This run uses the ASAP7 PDK with modified .lib files. The gates' delay, capacitance and power values were changed, so the results differ from those of the original ASAP7. The other PDK files (.lef, .gds, wire RC) are unchanged.

**config.mk**
```make
export PLATFORM = asap7
export DESIGN_NAME = seg_display_scanner
export DESIGN_NICKNAME = d
export VERILOG_FILES = /design/src/rtl/seg_display_scanner_pkg.sv /design/src/rtl/seg_display_scanner_tick_gen.sv /design/src/rtl/seg_display_scanner.sv
export SDC_FILE = /design/constraint.sdc
export NUM_CORES = 1
export LEC_CHECK = 0
export ABC_AREA = 1
export BC_NLDM_LIB_FILES = /design/modified/asap7sc7p5t_AO_RVT_FF_nldm_211120.lib /design/modified/asap7sc7p5t_INVBUF_RVT_FF_nldm_220122.lib /design/modified/asap7sc7p5t_OA_RVT_FF_nldm_211120.lib /design/modified/asap7sc7p5t_SIMPLE_RVT_FF_nldm_211120.lib /design/modified/asap7sc7p5t_SEQ_RVT_FF_nldm_220123.lib
export BUFFER_PORTS_ARGS = -buffer_cell BUFx2_ASAP7_75t_R
export CORE_MARGIN = 1
export CORE_UTILIZATION = 59
export CORNER = BC
export CTS_CLUSTER_DIAMETER = 5
export DETAILED_ROUTE_END_ITERATION = 10
export PLACE_DENSITY_LB_ADDON = 0.25
export SYNTH_ARGS = -nofsm -noshare
export SYNTH_HDL_FRONTEND = slang
export SYNTH_SLANG_ARGS = --single-unit
```
**constraint.sdc**
```tcl
# times in ps, capacitances in fF
create_clock -name clk_i -period 289 [get_ports clk_i]
set_input_delay 28.9 -clock clk_i [delete_from_list [all_inputs] [get_ports clk_i]]
set_output_delay 28.9 -clock clk_i [all_outputs]
set_load 2 [all_outputs]
```
**src/rtl/seg_display_scanner_pkg.sv**
```systemverilog
// Shared constants, types and helpers for the 4-digit 7-segment scan stage.
package seg_display_scanner_pkg;

    localparam int unsigned NUM_DIGITS = 4;
    localparam logic [NUM_DIGITS-1:0] SEL_ALL_OFF = 4'b1111;

    typedef logic [1:0] digit_idx_t;

    // Extract hex nibble idx from a 16-bit display word (digit 0 = bits 3:0).
    function automatic logic [3:0] get_nibble(input logic [15:0] word, input digit_idx_t idx);
        logic [15:0] shifted;
        shifted = word >> {idx, 2'b00};
        return shifted[3:0];
    endfunction

endpackage

```
**src/rtl/seg_display_scanner_tick_gen.sv**
```systemverilog
// Slot counter and digit index for the display scan; flags the frame wrap edge.
module scan_tick_gen
    import seg_display_scanner_pkg::*;
#(
    parameter int unsigned REFRESH_DIV = 100000,
    parameter int unsigned CW          = (REFRESH_DIV > 1) ? $clog2(REFRESH_DIV) : 1
) (
    input  logic          clk_i,
    input  logic          rst_i,
    output logic [CW-1:0] cnt_o,
    output digit_idx_t    digit_o,
    output logic          frame_start_o,
    output logic          wrap_o
);

    localparam logic [CW-1:0] LastCnt = CW'(REFRESH_DIV - 1);

    logic [CW-1:0] cnt_q, cnt_d;
    digit_idx_t    digit_q, digit_d;
    logic          slot_end;

    // Next-state: count cycles within a slot, advance digit on each slot wrap.
    always_comb begin
        slot_end = (cnt_q == LastCnt);
        cnt_d    = slot_end ? '0 : cnt_q + 1'b1;
        digit_d  = slot_end ? digit_q + 2'd1 : digit_q;
    end

    // State registers with synchronous reset.
    always_ff @(posedge clk_i) begin
        if (rst_i) begin
            cnt_q   <= '0;
            digit_q <= '0;
        end else begin
            cnt_q   <= cnt_d;
            digit_q <= digit_d;
        end
    end

    assign cnt_o         = cnt_q;
    assign digit_o       = digit_q;
    assign frame_start_o = (digit_q == 2'd0) && (cnt_q == '0);
    // High when the coming edge enters slot 0 of a new frame.
    assign wrap_o        = slot_end && (digit_q == 2'd3);

endmodule

```
**src/rtl/seg_display_scanner.sv**
```systemverilog
// Time-multiplexed scan of a 16-bit word onto 4 digits, with frame-aligned
// double buffering, leading-zero blanking and an anode-off guard interval.
module seg_display_scanner
    import seg_display_scanner_pkg::*;
#(
    parameter int unsigned REFRESH_DIV = 100000,
    parameter int unsigned GUARD       = 16
) (
    input  logic        clk_i,
    input  logic        rst_i,
    input  logic        load_i,
    input  logic [15:0] value_i,
    input  logic        blank_lz_i,
    output logic [3:0]  digit_value_o,
    output logic [3:0]  digit_sel_o,
    output logic        frame_o,
    output logic        pending_o
);

    localparam int unsigned CW = (REFRESH_DIV > 1) ? $clog2(REFRESH_DIV) : 1;
    localparam logic [CW-1:0] GuardCnt = CW'(GUARD);

    logic [CW-1:0] cnt;
    digit_idx_t    digit;
    logic          frame_start;
    logic          wrap;

    scan_tick_gen #(
        .REFRESH_DIV (REFRESH_DIV),
        .CW          (CW)
    ) u_tick (
        .clk_i         (clk_i),
        .rst_i         (rst_i),
        .cnt_o         (cnt),
        .digit_o       (digit),
        .frame_start_o (frame_start),
        .wrap_o        (wrap)
    );

    logic [15:0] shadow_q, shadow_d;
    logic [15:0] disp_q, disp_d;
    logic        pending_q, pending_d;
    logic [3:0]  value_q, value_d;
    logic [3:0]  sel_q, sel_d;
    logic        frame_q;
    logic        blank;
    logic [15:0] upper;

    // Shadow/display buffering; a load on the wrap edge bypasses to disp.
    always_comb begin
        shadow_d  = shadow_q;
        disp_d    = disp_q;
        pending_d = pending_q;
        if (load_i) begin
            shadow_d  = value_i;
            pending_d = 1'b1;
        end
        if (wrap && (load_i || pending_q)) begin
            disp_d    = load_i ? value_i : shadow_q;
            pending_d = 1'b0;
        end
    end

    // Output decode for the current slot; registered below so outputs lag state by one cycle.
    always_comb begin
        upper   = disp_q >> {digit, 2'b00};
        blank   = blank_lz_i && (digit != 2'd0) && (upper == '0);
        value_d = get_nibble(disp_q, digit);
        if ((cnt >= GuardCnt) && !blank) begin
            sel_d = ~(4'b0001 << digit);
        end else begin
            sel_d = SEL_ALL_OFF;
        end
    end

    // Buffer and output registers with synchronous reset.
    always_ff @(posedge clk_i) begin
        if (rst_i) begin
            shadow_q  <= '0;
            disp_q    <= '0;
            pending_q <= 1'b0;
            value_q   <= '0;
            sel_q     <= SEL_ALL_OFF;
            frame_q   <= 1'b0;
        end else begin
            shadow_q  <= shadow_d;
            disp_q    <= disp_d;
            pending_q <= pending_d;
            value_q   <= value_d;
            sel_q     <= sel_d;
            frame_q   <= frame_start;
        end
    end

    assign digit_value_o = value_q;
    assign digit_sel_o   = sel_q;
    assign frame_o       = frame_q;
    assign pending_o     = pending_q;

endmodule

```
**asap7_excerpts/config.mk**
```make
# Some lines of asap7/config.mk
# The design's config.mk overrides what is set with ?=.
export DONT_USE_CELLS          = *x1p*_ASAP7* *xp*_ASAP7*
export DONT_USE_CELLS          += SDF* ICG*
export IO_PLACER_H             ?= M4
export IO_PLACER_V             ?= M5
export MIN_ROUTING_LAYER       ?= M2
export MIN_CLK_ROUTING_LAYER   ?= M4
export MAX_ROUTING_LAYER       ?= M7
```
**asap7_excerpts/tech.lef**
```lef
# Some lines of asap7/lef/asap7_tech_1x_201209.lef
LAYER M2
  TYPE ROUTING ;
  DIRECTION HORIZONTAL ;
  WIDTH 0.018 ;
  PITCH 0.045 0.036 ;
END M2
LAYER M3
  TYPE ROUTING ;
  DIRECTION VERTICAL ;
  PITCH 0.036 ;
  WIDTH 0.018 ;
END M3
LAYER M4
  TYPE ROUTING ;
  DIRECTION HORIZONTAL ;
  PITCH 0.048 ;
  WIDTH 0.024 ;
END M4
LAYER M5
  TYPE ROUTING ;
  DIRECTION VERTICAL ;
  PITCH 0.048 ;
  WIDTH 0.024 ;
END M5
LAYER M6
  TYPE ROUTING ;
  DIRECTION HORIZONTAL ;
  PITCH 0.064 ;
  WIDTH 0.032 ;
END M6
LAYER M7
  TYPE ROUTING ;
  DIRECTION VERTICAL ;
  PITCH 0.064 ;
  WIDTH 0.032 ;
  TYPE ROUTING ;
  DIRECTION VERTICAL ;
END M7
# Some lines of asap7/lef/asap7sc7p5t_28_R_1x_220121a.lef
SITE asap7sc7p5t
  CLASS CORE ;
  SIZE 0.054 BY 0.270 ;
END asap7sc7p5t
```
**asap7_excerpts/setRC.tcl**
```tcl
# Some lines of asap7/setRC.tcl
# Resistance in kohm and capacitance in fF, per um of wire. Final timing uses extracted values instead.
set_layer_rc -layer M2 -resistance 4.62311E-02 -capacitance 1.84542E-01
set_layer_rc -layer M3 -resistance 3.63251E-02 -capacitance 1.53955E-01
set_layer_rc -layer M4 -resistance 2.03083E-02 -capacitance 1.89434E-01
set_layer_rc -layer M5 -resistance 1.93005E-02 -capacitance 1.71593E-01
set_layer_rc -layer M6 -resistance 1.18619E-02 -capacitance 1.76146E-01
set_layer_rc -layer M7 -resistance 1.25311E-02 -capacitance 1.47030E-01
set_wire_rc -signal -resistance 3.23151E-02 -capacitance 1.73323E-01
set_wire_rc -clock -resistance 5.13971E-02 -capacitance 1.44549E-01
```
**asap7_excerpts/modified/cells.lib**
```liberty
/* modified .lib (not the original values) */
/* Excerpt of the modified library that the flow read. Cells: for some kinds of gate, the type with
   the most total area after synthesis (run 1). It also covers part of the worst setup path after
   layout (run 1). Some of that path's arcs have their delay table, with only the index points near
   the path's slews and loads. Where several tables fit an arc's edges, the slowest sets its delay;
   tables that set no delay on this path are left out. The other tables are samples, cut to their
   first index points. All files have the units and conditions of the first. Everything else is left
   out. */
/* /design/modified/asap7sc7p5t_AO_RVT_FF_nldm_211120.lib (modified) */
library (asap7sc7p5t_AO_RVT_FF_nldm_211120) {
  delay_model : table_lookup;
  capacitive_load_unit (1,ff);
  leakage_power_unit : "1pW";
  time_unit : "1ps";
  voltage_unit : "1V";
  input_threshold_pct_fall : 50;
  input_threshold_pct_rise : 50;
  nom_voltage : 0.77;
  output_threshold_pct_fall : 50;
  output_threshold_pct_rise : 50;
  slew_lower_threshold_pct_fall : 10;
  slew_lower_threshold_pct_rise : 10;
  slew_upper_threshold_pct_fall : 90;
  slew_upper_threshold_pct_rise : 90;
  lu_table_template (delay_template_7x7_x1) {
    variable_1 : input_net_transition;
    variable_2 : total_output_net_capacitance;
  }
  cell (AOI21x1_ASAP7_75t_R) {
    area : 0.11664;
    leakage_power () {
      value : 143.811;
    }
    pin (Y) {
      direction : output;
      function : "(!A1 * !B) + (!A2 * !B)";
      timing () {
        related_pin : "B";
        timing_sense : negative_unate;
        timing_type : combinational;
        when : "(A1 * !A2)";
        cell_rise (delay_template_7x7_x1) {
          index_1 ("20, 40");
          index_2 ("0.36, 0.72");
          values ( \
            "11.7356, 13.2754", \
            "15.0132, 16.997" \
          );
        }
      }
    }
    pin (A1) {
      direction : input;
      capacitance : 1.23979;
    }
    pin (A2) {
      direction : input;
      capacitance : 1.08977;
    }
    pin (B) {
      direction : input;
      capacitance : 1.24162;
    }
  }
}
/* /design/modified/asap7sc7p5t_INVBUF_RVT_FF_nldm_220122.lib (modified) */
library (asap7sc7p5t_INVBUF_RVT_FF_nldm_211120) {
  lu_table_template (delay_template_7x7_x1) {
    variable_1 : input_net_transition;
    variable_2 : total_output_net_capacitance;
  }
  cell (BUFx2_ASAP7_75t_R) {
    area : 0.0729;
    leakage_power () {
      value : 137.426;
    }
    pin (Y) {
      direction : output;
      function : "A";
      timing () {
        related_pin : "A";
        timing_sense : positive_unate;
        timing_type : combinational;
        cell_rise (delay_template_7x7_x1) {
          index_1 ("5, 10");
          index_2 ("1.44, 2.88");
          values ( \
            "13.3463, 15.7516", \
            "14.95, 17.3492" \
          );
        }
      }
    }
    pin (A) {
      direction : input;
      capacitance : 0.432782;
    }
  }
  cell (INVx1_ASAP7_75t_R) {
    area : 0.04374;
    leakage_power () {
      value : 49.2505;
    }
    pin (Y) {
      direction : output;
      function : "!A";
    }
    pin (A) {
      direction : input;
      capacitance : 0.690553;
    }
  }
  cell (INVx8_ASAP7_75t_R) {
    area : 0.1458;
    pin (Y) {
      direction : output;
      function : "!A";
      timing () {
        related_pin : "A";
        timing_sense : negative_unate;
        timing_type : combinational;
        cell_fall (delay_template_7x7_x1) {
          index_1 ("20, 40, 80, 160");
          index_2 ("11.52, 23.04");
          values ( \
            "14.1733, 20.1715", \
            "18.0278, 26.0388", \
            "22.6828, 33.2586", \
            "28.0807, 42.2763" \
          );
        }
      }
    }
    pin (A) {
      direction : input;
      capacitance : 5.1726;
    }
  }
}
/* /design/modified/asap7sc7p5t_OA_RVT_FF_nldm_211120.lib (modified) */
library (asap7sc7p5t_OA_RVT_FF_nldm_211120) {
  lu_table_template (delay_template_7x7_x1) {
    variable_1 : input_net_transition;
    variable_2 : total_output_net_capacitance;
  }
  power_lut_template (power_template_7x7_x1) {
    variable_1 : input_transition_time;
    variable_2 : total_output_net_capacitance;
  }
  cell (OAI21x1_ASAP7_75t_R) {
    area : 0.11664;
    leakage_power () {
      value : 163.003;
    }
    pin (Y) {
      direction : output;
      function : "(!A1 * !A2) + (!B)";
      timing () {
        related_pin : "A1";
        timing_sense : negative_unate;
        timing_type : combinational;
        cell_rise (delay_template_7x7_x1) {
          index_1 ("5, 10, 20");
          index_2 ("0.72, 1.44, 2.88");
          values ( \
            "7.77658, 9.73084, 13.5119", \
            "9.31211, 11.2357, 15.0284", \
            "11.8747, 14.254, 18.3166" \
          );
        }
      }
      internal_power () {
        related_pin : "B";
        when : "(!A1 * A2)";
        rise_power (power_template_7x7_x1) {
          index_1 ("5, 10");
          index_2 ("0.72, 1.44");
          values ( \
            "0.336248, 0.34275", \
            "0.328459, 0.332382" \
          );
        }
      }
    }
    pin (A1) {
      direction : input;
      capacitance : 1.11529;
    }
    pin (A2) {
      direction : input;
      capacitance : 0.971028;
    }
    pin (B) {
      direction : input;
      capacitance : 1.241;
    }
  }
}
/* /design/modified/asap7sc7p5t_SIMPLE_RVT_FF_nldm_211120.lib (modified) */
library (asap7sc7p5t_SIMPLE_RVT_FF_nldm_250407) {
  lu_table_template (delay_template_7x7) {
    variable_1 : input_net_transition;
    variable_2 : total_output_net_capacitance;
  }
  power_lut_template (power_template_7x7) {
    variable_1 : input_transition_time;
    variable_2 : total_output_net_capacitance;
  }
  cell (AND2x2_ASAP7_75t_R) {
    area : 0.08748;
    cell_leakage_power : 212.938;
    leakage_power () {
      value : 212.938;
    }
    pin (Y) {
      direction : output;
      function : "(A * B)";
      timing () {
        related_pin : "A";
        timing_sense : positive_unate;
        timing_type : combinational;
        cell_rise (delay_template_7x7) {
          index_1 ("5, 10, 20");
          index_2 ("1.44, 2.88, 5.76");
          values ( \
            "20.0839, 23.5229, 29.4551", \
            "21.4245, 24.8602, 30.7846", \
            "23.8169, 27.2708, 33.2128" \
          );
        }
      }
    }
    pin (A) {
      direction : input;
      capacitance : 0.593803;
    }
    pin (B) {
      direction : input;
      capacitance : 0.605862;
    }
  }
  cell (NAND2x2_ASAP7_75t_R) {
    area : 0.1458;
    pin (Y) {
      direction : output;
      function : "(!A) + (!B)";
      timing () {
        related_pin : "A";
        timing_sense : negative_unate;
        timing_type : combinational;
        cell_rise (delay_template_7x7) {
          index_1 ("20, 40");
          index_2 ("1.44, 2.88");
          values ( \
            "18.7046, 22.422", \
            "25.0574, 29.8384" \
          );
        }
      }
    }
    pin (A) {
      direction : input;
      capacitance : 1.6163;
    }
    pin (B) {
      direction : input;
      capacitance : 1.71076;
    }
  }
  cell (NAND3x1_ASAP7_75t_R) {
    area : 0.16038;
    cell_leakage_power : 199.768;
    leakage_power () {
      value : 199.768;
    }
    pin (Y) {
      direction : output;
      function : "(!A) + (!B) + (!C)";
    }
    pin (A) {
      direction : input;
      capacitance : 1.09392;
    }
    pin (B) {
      direction : input;
      capacitance : 1.06411;
    }
    pin (C) {
      direction : input;
      capacitance : 1.02673;
    }
  }
  cell (NOR2x1_ASAP7_75t_R) {
    area : 0.08748;
    cell_leakage_power : 91.7458;
    leakage_power () {
      value : 91.7458;
    }
    pin (Y) {
      direction : output;
      function : "(!A * !B)";
      internal_power () {
        related_pin : "B";
        rise_power (power_template_7x7) {
          index_1 ("5, 10, 20");
          index_2 ("0.72, 1.44");
          values ( \
            "0.512844, 0.524696", \
            "0.499667, 0.509495", \
            "0.497338, 0.502325" \
          );
        }
      }
    }
    pin (A) {
      direction : input;
      capacitance : 0.806186;
    }
    pin (B) {
      direction : input;
      capacitance : 0.817101;
    }
  }
  cell (NOR2x2_ASAP7_75t_R) {
    area : 0.1458;
    pin (Y) {
      direction : output;
      function : "(!A * !B)";
      timing () {
        related_pin : "B";
        timing_sense : negative_unate;
        timing_type : combinational;
        cell_fall (delay_template_7x7) {
          index_1 ("10, 20, 40, 80");
          index_2 ("1.44, 2.88");
          values ( \
            "9.65746, 12.3102", \
            "11.9729, 15.481", \
            "15.0708, 19.6311", \
            "19.192, 25.1826" \
          );
        }
      }
    }
    pin (A) {
      direction : input;
      capacitance : 1.56015;
    }
    pin (B) {
      direction : input;
      capacitance : 1.64767;
    }
  }
  cell (OR4x1_ASAP7_75t_R) {
    area : 0.10206;
    cell_leakage_power : 88.0942;
    leakage_power () {
      value : 88.0942;
    }
    pin (Y) {
      direction : output;
      function : "(A) + (B) + (C) + (D)";
      timing () {
        related_pin : "A";
        timing_sense : positive_unate;
        timing_type : combinational;
        cell_rise (delay_template_7x7) {
          index_1 ("5, 10");
          index_2 ("0.72, 1.44");
          values ( \
            "11.5795, 13.9703", \
            "13.234, 15.6277" \
          );
        }
      }
    }
    pin (A) {
      direction : input;
      capacitance : 0.578098;
    }
    pin (B) {
      direction : input;
      capacitance : 0.540008;
    }
    pin (C) {
      direction : input;
      capacitance : 0.538854;
    }
    pin (D) {
      direction : input;
      capacitance : 0.55479;
    }
  }
  cell (XOR2x2_ASAP7_75t_R) {
    area : 0.16038;
    cell_leakage_power : 186.11;
    leakage_power () {
      value : 186.11;
    }
    pin (Y) {
      direction : output;
      function : "(A * !B) + (!A * B)";
      timing () {
        related_pin : "A";
        timing_sense : non_unate;
        timing_type : combinational;
        cell_rise (delay_template_7x7) {
          index_1 ("5, 10, 20");
          index_2 ("1.44, 2.88");
          values ( \
            "34.2675, 38.1026", \
            "36.4442, 40.2855", \
            "40.2299, 44.0743" \
          );
        }
      }
    }
    pin (A) {
      direction : input;
      capacitance : 0.836494;
    }
    pin (B) {
      direction : input;
      capacitance : 0.908662;
    }
  }
}
/* /design/modified/asap7sc7p5t_SEQ_RVT_FF_nldm_220123.lib (modified) */
library (asap7sc7p5t_SEQ_RVT_FF_nldm_220123) {
  lu_table_template (delay_template_7x7) {
    variable_1 : input_net_transition;
    variable_2 : total_output_net_capacitance;
  }
  power_lut_template (passive_power_template_7x1) {
    variable_1 : input_transition_time;
  }
  cell (DFFHQNx1_ASAP7_75t_R) {
    area : 0.2916;
    leakage_power () {
      value : 186.866;
    }
    pin (QN) {
      direction : output;
      function : "IQN";
      timing () {
        related_pin : "CLK";
        timing_sense : non_unate;
        timing_type : rising_edge;
        cell_fall (delay_template_7x7) {
          index_1 ("20, 40");
          index_2 ("2.88, 5.76, 11.52");
          values ( \
            "65.501, 78.1735, 99.3278", \
            "71.1065, 83.7787, 104.918" \
          );
        }
      }
    }
    pin (CLK) {
      direction : input;
      capacitance : 0.422828;
      internal_power () {
        when : "(!D * !QN)";
        fall_power (passive_power_template_7x1) {
          index_1 ("5, 10, 20");
          values ( \
            "0.766435, 0.760248, 0.754742" \
          );
        }
      }
    }
    pin (D) {
      direction : input;
      capacitance : 0.503293;
    }
    ff (IQN,IQNN) {
      clocked_on : "CLK";
      next_state : "!D";
    }
  }
}
```
# results with the modified .lib
# [Use of the excerpt's cells after synthesis (run 1)]
[synth_cell_usage] cell="DFFHQNx1" n=61 area_um2=17.788
[synth_cell_usage] cell="NOR2x1" n=59 area_um2=5.161
[synth_cell_usage] cell="OAI21x1" n=32 area_um2=3.732
[synth_cell_usage] cell="NAND3x1" n=19 area_um2=3.047
[synth_cell_usage] cell="AOI21x1" n=26 area_um2=3.033
[synth_cell_usage] cell="INVx1" n=54 area_um2=2.362
[synth_cell_usage] cell="AND2x2" n=23 area_um2=2.012
[synth_cell_usage] cell="NOR2x2" n=8 area_um2=1.166
[synth_cell_usage] cell="BUFx2" n=11 area_um2=0.802
[synth_cell_usage] cell="NAND2x2" n=4 area_um2=0.583
[synth_cell_usage] cell="XOR2x2" n=3 area_um2=0.481
[synth_cell_usage] cell="OR4x1" n=4 area_um2=0.408
[synth_cell_usage] cell="INVx8" n=1 area_um2=0.146
[synth_cell_usage] cell="other types (15)" n=74 area_um2=7.392
[synth_cell_usage] cell="total" n=379 area_um2=48.114

# [Slew, load and delay along the final worst setup path (run 1)]
# Loads are pin plus wire capacitance. Wire resistance can move a delay away from a plain table lookup.
[layout_path_start] path_kind="reg2reg" launch_clock_arrival_ps=43.0
[layout_path_arcs] cell="DFFHQNx1" arc="CLK -> QN" edge_in_out="rise -> fall" wire_delay_in_ps=0.0 input_slew_ps=21.8 output_load_fF=4.26 arc_delay_ps=71.9
[layout_path_arcs] cell="NAND2x1" arc="A -> Y" edge_in_out="fall -> rise" wire_delay_in_ps=0.2 input_slew_ps=46.6 output_load_fF=1.78 arc_delay_ps=33.7
[layout_path_arcs] cell="NOR2x2" arc="B -> Y" edge_in_out="rise -> fall" wire_delay_in_ps=0.1 input_slew_ps=36.9 output_load_fF=2.38 arc_delay_ps=17.4
[layout_path_arcs] cell="NAND2x2" arc="A -> Y" edge_in_out="fall -> rise" wire_delay_in_ps=0.2 input_slew_ps=20.0 output_load_fF=2.18 arc_delay_ps=20.6
[layout_path_arcs] cell="NOR3x2" arc="A -> Y" edge_in_out="rise -> fall" wire_delay_in_ps=0.1 input_slew_ps=24.2 output_load_fF=3.68 arc_delay_ps=19.6
[layout_path_arcs] cell="NOR2x2" arc="B -> Y" edge_in_out="fall -> rise" wire_delay_in_ps=0.2 input_slew_ps=32.3 output_load_fF=14.55 arc_delay_ps=41.7
[layout_path_arcs] cell="INVx8" arc="A -> Y" edge_in_out="rise -> fall" wire_delay_in_ps=2.6 input_slew_ps=68.8 output_load_fF=12.61 arc_delay_ps=21.8
[layout_path_arcs] cell="AOI21x1" arc="B -> Y" edge_in_out="fall -> rise" wire_delay_in_ps=1.5 input_slew_ps=31.4 output_load_fF=0.59 arc_delay_ps=14.8
[layout_capture] arrival_ps=289.5 t_required_ps=317.0 slack_ps=27.5

# results with the modified .lib
==> out/results.tsv, run 1 <==
metric	value	unit
status	finished, final reports clean	
RSZ-0062 raised after global routing	no	
Final Instance Count excl. Fillers	484	
Mean Syn Cell Area	0.127	sq um
r2r endpoint	u_tick.cnt_o[7]$_SDFF_PP0_	
nature of the critical path startpoint	flip-flop	
GPL Wtd Cong	0.541	
CTS tree	built	
starting density of the core	60.2	%
Critical Path RT	317	ps
min-delay src	rst_i	
gr ovfl total	0	
Die ar.	122	sq um
cts bufs inserted	9	
Worst Path Max Fanout	9	
Post-Route WL	700	um
Max VDD drop	3.17	mV
clk buf depth	2	
largest net degree at the start of global routing	33	
1st-pass router iterations	2	
diode count	0	
crit end category	flip-flop	
M2 Track Usage GR	17.4	%
P&R area growth vs syn	11.5	%
via/cell ratio	6.17	
Crit Reg-Reg Startpoint	u_tick.cnt_o[12]$_SDFF_PP0_	
I/O Buffers	29	
via count	2985	
routing usage on M4	2.76	%
Initial DRC Count	42	
Cells on Worst Hold Path	3	
Reg2Reg Depth	7	
Ports	30	
crit path kind	flip-flop to flip-flop	
CTS clock-pin slew for the worst setup and hold paths	22	ps
cells after synthesis	379	
minimum clock period	262	ps
Die H	11.0	um
final slew viol count	0	
Hold Path End	u_tick.digit_o[1]$_SDFFE_PP0P_	
row cnt	33	
DRT antenna net count	0	
global-route wire length before repair	1180	um
core area	79.9	sq um
Syn Std Cell Area	48.1	sq um
Achievable Freq	3820	MHz
number of instances in the placed design	467	
M3 GRT Util	13.5	%
nets	433	
Seq/Total Area, Yosys	37.0	%
drt wl/cell	1.45	um
H-Tree Depth	3	
Leak	0.0539	uW
Final setup viols	0	
DIE WIDTH	11.0	um
FF+latch area	17.8	sq um
Synth cell types	28	
fillers	409	
Max-slew headroom	50.3	%
worst skew pair latency	43	ps
share of cells above drive strength 1	26.1	%
layer with the highest usage	M2	
HPWL after DPL	539	um
crit path DAT	290	ps
Power per Cell Area	11000	mW/mm^2
worst hold path type	input port to flip-flop	
#FFs+latches synth	61	
multi-input combinational cell area	25.9	sq um
Post-Route Skew	3.73	ps
Ys Warns	1	
Reg2Reg Setup Slack	27	ps
max_cap viols	0	
vias in the first global route	2712	
Root Driver	BUFx2	
leading area contributor after synthesis	DFFHQNx1	
Synth Net Count	399	
post-CTS sizing	0	
post-CTS setup buffers	0	
total track usage	7.36	%
Num Clock Sinks	61	
Final Hold Fails	0	
worst slew pin tran	159	ps
ranking of synthesized cells by area	DFFHQNx1, NOR2x1, OAI21x1	
DRC errors left	0	
fin crit share	90.5	%
setup TNS	0	ps
top-area cell type share of the netlist area	37.0	%
==> worst max-delay path, stage by stage, from the launching register on <==
cell and delay (ps):
DFFHQNx1 72, NAND2x1 34, NOR2x2 17, NAND2x2 21
NOR3x2 20, NOR2x2 42, INVx8 22, AOI21x1 15
==> per-stage QoR <==
step	hold slack [ps]	util, %	setup slack (ps)	cell area [sq um]	total power, uW
2_1_floorplan	53.3	-	35.4	48.1	386
3_3_place_gp	42.8	64.5	37.1	51.5	393
3_5_place_dp	43.3	64.5	33.4	51.5	393
4_1_cts	5.38	67.2	29.3	53.6	589
5_1_grt	5.36	67.2	15.9	53.6	601
6_report	5.98	67.2	27.5	53.6	588
==> cell usage after synthesis <==
cell / number
AND2x2: 23
AND3x1: 2
AO21x1: 20
AOI21x1: 26
BUFx12f: 1
BUFx2: 11
BUFx3: 6
DFFHQNx1: 61
INVx1: 54
INVx2: 2
INVx4: 2
INVx8: 1
NAND2x1: 23
NAND2x2: 4
NAND3x1: 19
NOR2x1: 59
NOR2x2: 8
NOR3x1: 5
NOR3x2: 1
OA211x2: 1
OA21x2: 6
OAI21x1: 32
OAI22x1: 1
OR2x2: 1
OR3x1: 1
OR4x1: 4
OR5x1: 2
XOR2x2: 3
==> routing by layer <==
metal  wire, um  part of all wire, %
M2          313                   45
M4           55                  7.9
M6            0                    0
M7            0                    0
M5           13                  1.9
M3          317                   45
==> power by group <==
part / internal (uW) / switching (uW)
Clock: 107 / 100
Sequential: 339 / 3.01
Combinational: 15.7 / 22.4
Total: 462 / 125
==> placed cells by master, fill, tap and decap left out, drive strengths merged, types with 4 or more instances in the layout <==
cell type and n:
AND2 23, AO21 20, AOI21 26, BUF 57, DFFHQN 61, INV 59
NAND2 27, NAND3 19, NOR2 67, NOR3 6, OA21 6, OAI21 32
OR4 4
==> how the worst max path moves through the flow <==
stage	from	to	slack (ps)	cells past startpoint
2_1_floorplan	u_tick.cnt_o[12]$_SDFF_PP0_	pending_o$_SDFFE_PP0P_	35	7
3_3_place_gp	u_tick.cnt_o[8]$_SDFF_PP0_	u_tick.cnt_o[7]$_SDFF_PP0_	37	7
3_5_place_dp	u_tick.cnt_o[12]$_SDFF_PP0_	u_tick.cnt_o[7]$_SDFF_PP0_	33	7
4_1_cts	u_tick.cnt_o[12]$_SDFF_PP0_	u_tick.cnt_o[7]$_SDFF_PP0_	29	7
5_1_grt	u_tick.cnt_o[12]$_SDFF_PP0_	u_tick.cnt_o[7]$_SDFF_PP0_	16	7
6_report	u_tick.cnt_o[12]$_SDFF_PP0_	u_tick.cnt_o[7]$_SDFF_PP0_	27	7
==> area by class of cell <==
cell class | instances | area share [%]
Multi-Input combinational cell | 241 | 48.4
Sequential cell | 61 | 33.2
Timing Repair Buffer | 41 | 5.87
Inverter | 59 | 5.22
Clock buffer | 16 | 3.81
Tap cell | 66 | 3.59
==> timing repair <==
item                       in CTS  in global routing
hold buffers                    1                  0
setup endpoints to repair       0                  0
hold endpoints to repair        1                  0
==> state kept, by name (all words and copies together), names as in the netlist <==
name            flops
digit_sel_o         4
digit_value_o       4
disp_q             16
frame_o             1
pending_o           1
shadow_q           16
u_tick.cnt_o       17
u_tick.digit_o      2
==> kinds of logic after synthesis <==
logic type             share of synthesized area, %
XOR/XNOR                                       1.00
AND/OR/NAND/NOR                                33.4
buffers and inverters                          9.12
flip-flops                                     37.0
AO/OA/AOI/OAI                                  19.5
Note: power is estimated with default switching activity, not from simulation.
==> run 2: changes to the inputs <==
--- a/config.mk
+++ b/config.mk
@@ -16,4 +16,6 @@
 export PLACE_DENSITY_LB_ADDON = 0.25
 export SYNTH_ARGS = -nofsm -noshare
 export SYNTH_HDL_FRONTEND = slang
+export SYNTH_HIERARCHICAL = 1
+export SYNTH_MINIMUM_KEEP_SIZE = 0
 export SYNTH_SLANG_ARGS = --single-unit
# results with the modified .lib
==> run 2 against run 1 <==
Net effect:
- utilization increased by 0.88 points
- hold slack got worse by 1.5 ps
- final area decreased by 3.5%
- critical endpoint is now disp_q[12]$_SDFFE_PP0P_
- largest cell class unchanged
- largest power group unchanged
==> out/results.tsv, run 2 <==
metric	value	unit	change
final slew viol count	0		unchanged
clk buf depth	2		unchanged
Ys Warns	33		+32
status	finished, final reports clean		
FF+latch area	17.8	sq um	+0.16%
worst hold path type	input port to flip-flop		
I/O Buffers	29		unchanged
diode count	0		unchanged
worst setup margin	11.2	ps	-16.2 ps
Critical Path RT	318	ps	about the same
via/cell ratio	6.00		-2.7%
fin crit share	96.1	%	+5.6 points
Synth cell types	32		+14%
HPWL after DPL	528	um	-2.1%
total track usage	7.45	%	+0.090 points
Initial DRC Count	61		+45%
number of instances in the placed design	451		-3.4%
largest net degree at the start of global routing	34		+3.0%
nature of the critical path startpoint	flip-flop		
DRT antenna net count	0		unchanged
minimum clock period	278	ps	+16.2 ps
GPL Wtd Cong	0.553		+2.2%
CTS clock-pin slew for the worst setup and hold paths	21	ps	about the same
CTS tree	built		
core area	76.0	sq um	-4.8%
synth cell count leaders	NOR2x1, DFFHQNx1, AO21x1		
Routed M2 length	312	um	-0.32%
cells after synthesis	357		-5.8%
Ports	30		unchanged
fillers	416		+1.7%
RSZ-0062 raised after global routing	no		
Setup WS pre-CTS	10.6	ps	-22.8 ps
multi-input combinational cell area	24.1	sq um	-7.1%
global-route wire length before repair	1160	um	-1.1%
Mean Syn Cell Area	0.129	sq um	+1.7%
crit path kind	flip-flop to flip-flop		
Num Clock Sinks	61		unchanged
max_cap viols	0		unchanged
setup TNS	0	ps	unchanged
1st-pass router iterations	2		unchanged
Root Driver	BUFx2		
Total Power	551	uW	-6.3%
Max-slew headroom	63.1	%	+13 points
leading area contributor after synthesis	DFFHQNx1		
Syn Std Cell Area	46.1	sq um	-4.2%
M4 wire length	49	um	-11%
crit path DAT	307	ps	+17 ps
P&R area growth vs syn	12.3	%	
Final setup viols	0		unchanged
H-Tree Depth	3		unchanged
ranking of synthesized cells by area	DFFHQNx1, NOR2x1, AO21x1		
top-area cell type share of the netlist area	38.6	%	+1.6 points
Core Util, Final	68.0	%	+0.88 points
Die ar.	117	sq um	-3.5%
crit end category	flip-flop		
via count	2839		-4.9%
DRC errors left	0		unchanged
leading cell types in the layout, fill and taps excluded	NOR2x1, DFFHQNx1, AO21x1, BUFx2, INVx1		
Max VDD drop	2.23	mV	-30%
routed wl M3	289	um	-8.8%
Final Instance Count excl. Fillers	473		-2.3%
Post-Route WL	671	um	-4.1%
worst skew pair latency	43	ps	about the same
commonest non-fill, non-tap cell in the layout	NOR2x1		
worst slew pin tran	118	ps	-41.0 ps
row cnt	32		-3.0%
vias in the first global route	2651		-2.2%
Final Hold Fails	0		unchanged
#FFs+latches synth	61		unchanged
Die H	10.8	um	-1.7%
Achievable Freq	3600	MHz	-5.8%
cts bufs inserted	9		unchanged
prevailing post-synth register cell	DFFHQNx1		
Leak	0.0512	uW	-5.0%
Worst Path Max Fanout	16		+7
starting density of the core	60.6	%	+0.36 points
nets	424		-2.1%
Post-synth ARST share	0	%	unchanged
gr ovfl total	0		unchanged
Power per Cell Area	10600	mW/mm^2	-2.9%
share of cells above drive strength 1	28.1	%	+2.0 points
drt wl/cell	1.42	um	-1.9%
Synth Net Count	377		-5.5%
top-count cell post-synth	NOR2x1		
DIE WIDTH	10.8	um	-1.7%
Seq/Total Area, Yosys	38.6	%	+1.6 points
number of flip-flops in the largest register	17		unchanged
Post-Route Skew	3.65	ps	-0.0841 ps
==> run 2: layer usage <==
layer / global-route usage [%] / up-vias / part of all wire [%]
M4: 2.44 / 20 / 7.3
M1: - / 1220 / -
M2: 19.1 / 1485 / 46
M3: 12.3 / 114 / 43
M7: 0 / - / 0
M5: 2.92 / 0 / 3.0
M6: 0 / 0 / 0
==> run 2: final timing paths <==
| path | slack (ps) | start | to | cells after the start |
|---|---|---|---|---|
| hold reg to reg | 51 | disp_q[2]$_SDFFE_PP0P_ | disp_q[2]$_SDFFE_PP0P_ | 1 |
| setup / recovery | 11 | u_tick/cnt_o[13]$_SDFF_PP0_ | disp_q[12]$_SDFFE_PP0P_ | 10 |
| hold / removal | 4 | rst_i | u_tick/digit_o[1]$_SDFFE_PP0P_ | 3 |
| setup reg to reg | 11 | u_tick/cnt_o[13]$_SDFF_PP0_ | disp_q[12]$_SDFFE_PP0P_ | 10 |
==> run 2: logic make-up after synthesis <==
| logic type | synth area share [%] |
|---|---|
| AOI/OAI and AO/OA | 19.5 |
| DFF | 38.6 |
| buffers and inverters | 9.11 |
| xor gates and xnor gates | 2.09 |
| and+or+nand+nor | 30.7 |
==> run 2: what timing repair did <==
action / 4_1_cts / 5_1_grt
resized for setup: 0 / 1
setup buffers: 0 / 5
hold endpoints to repair: 0 / 1
hold buffers: 0 / 1
endpoints found under the setup margin: 0 / 16
==> run 2: critical path: stages, from the launching register on <==
cell      delay, ps
DFFHQNx2         78
INVx8            14
NOR2x2           14
NAND2x2          16
NOR2x2           22
AND3x1           23
INVx1            12
AO21x1           23
INVx4            22
AO21x1           26
AOI21x1          11
==> run 2: cell type report <==
type	instances	share of cell area, %
flip-flops and latches	61	34.4
repair buffers	50	7.61
clock buffers	11	2.03
inverters	49	5.07
well taps	64	3.61
multi-input cells	233	46.6
clock inverters	5	0.676
==> run 2: power by group <==
group,leakage [uW],switching (uW),internal [uW]
clock network,0.00155,106,55.7
logic,0.0374,25.3,20.5
registers,0.0123,2.83,340
==> run 2: per-stage QoR <==
stage | cell area, sq um | hold slack [ps]
finish | 51.7 | 4.47
global route | 51.7 | 2.20
CTS | 51.2 | 1.19
detailed placement | 49.8 | 50.7
global placement | 49.8 | 50.4
floorplan | 46.1 | 35.0
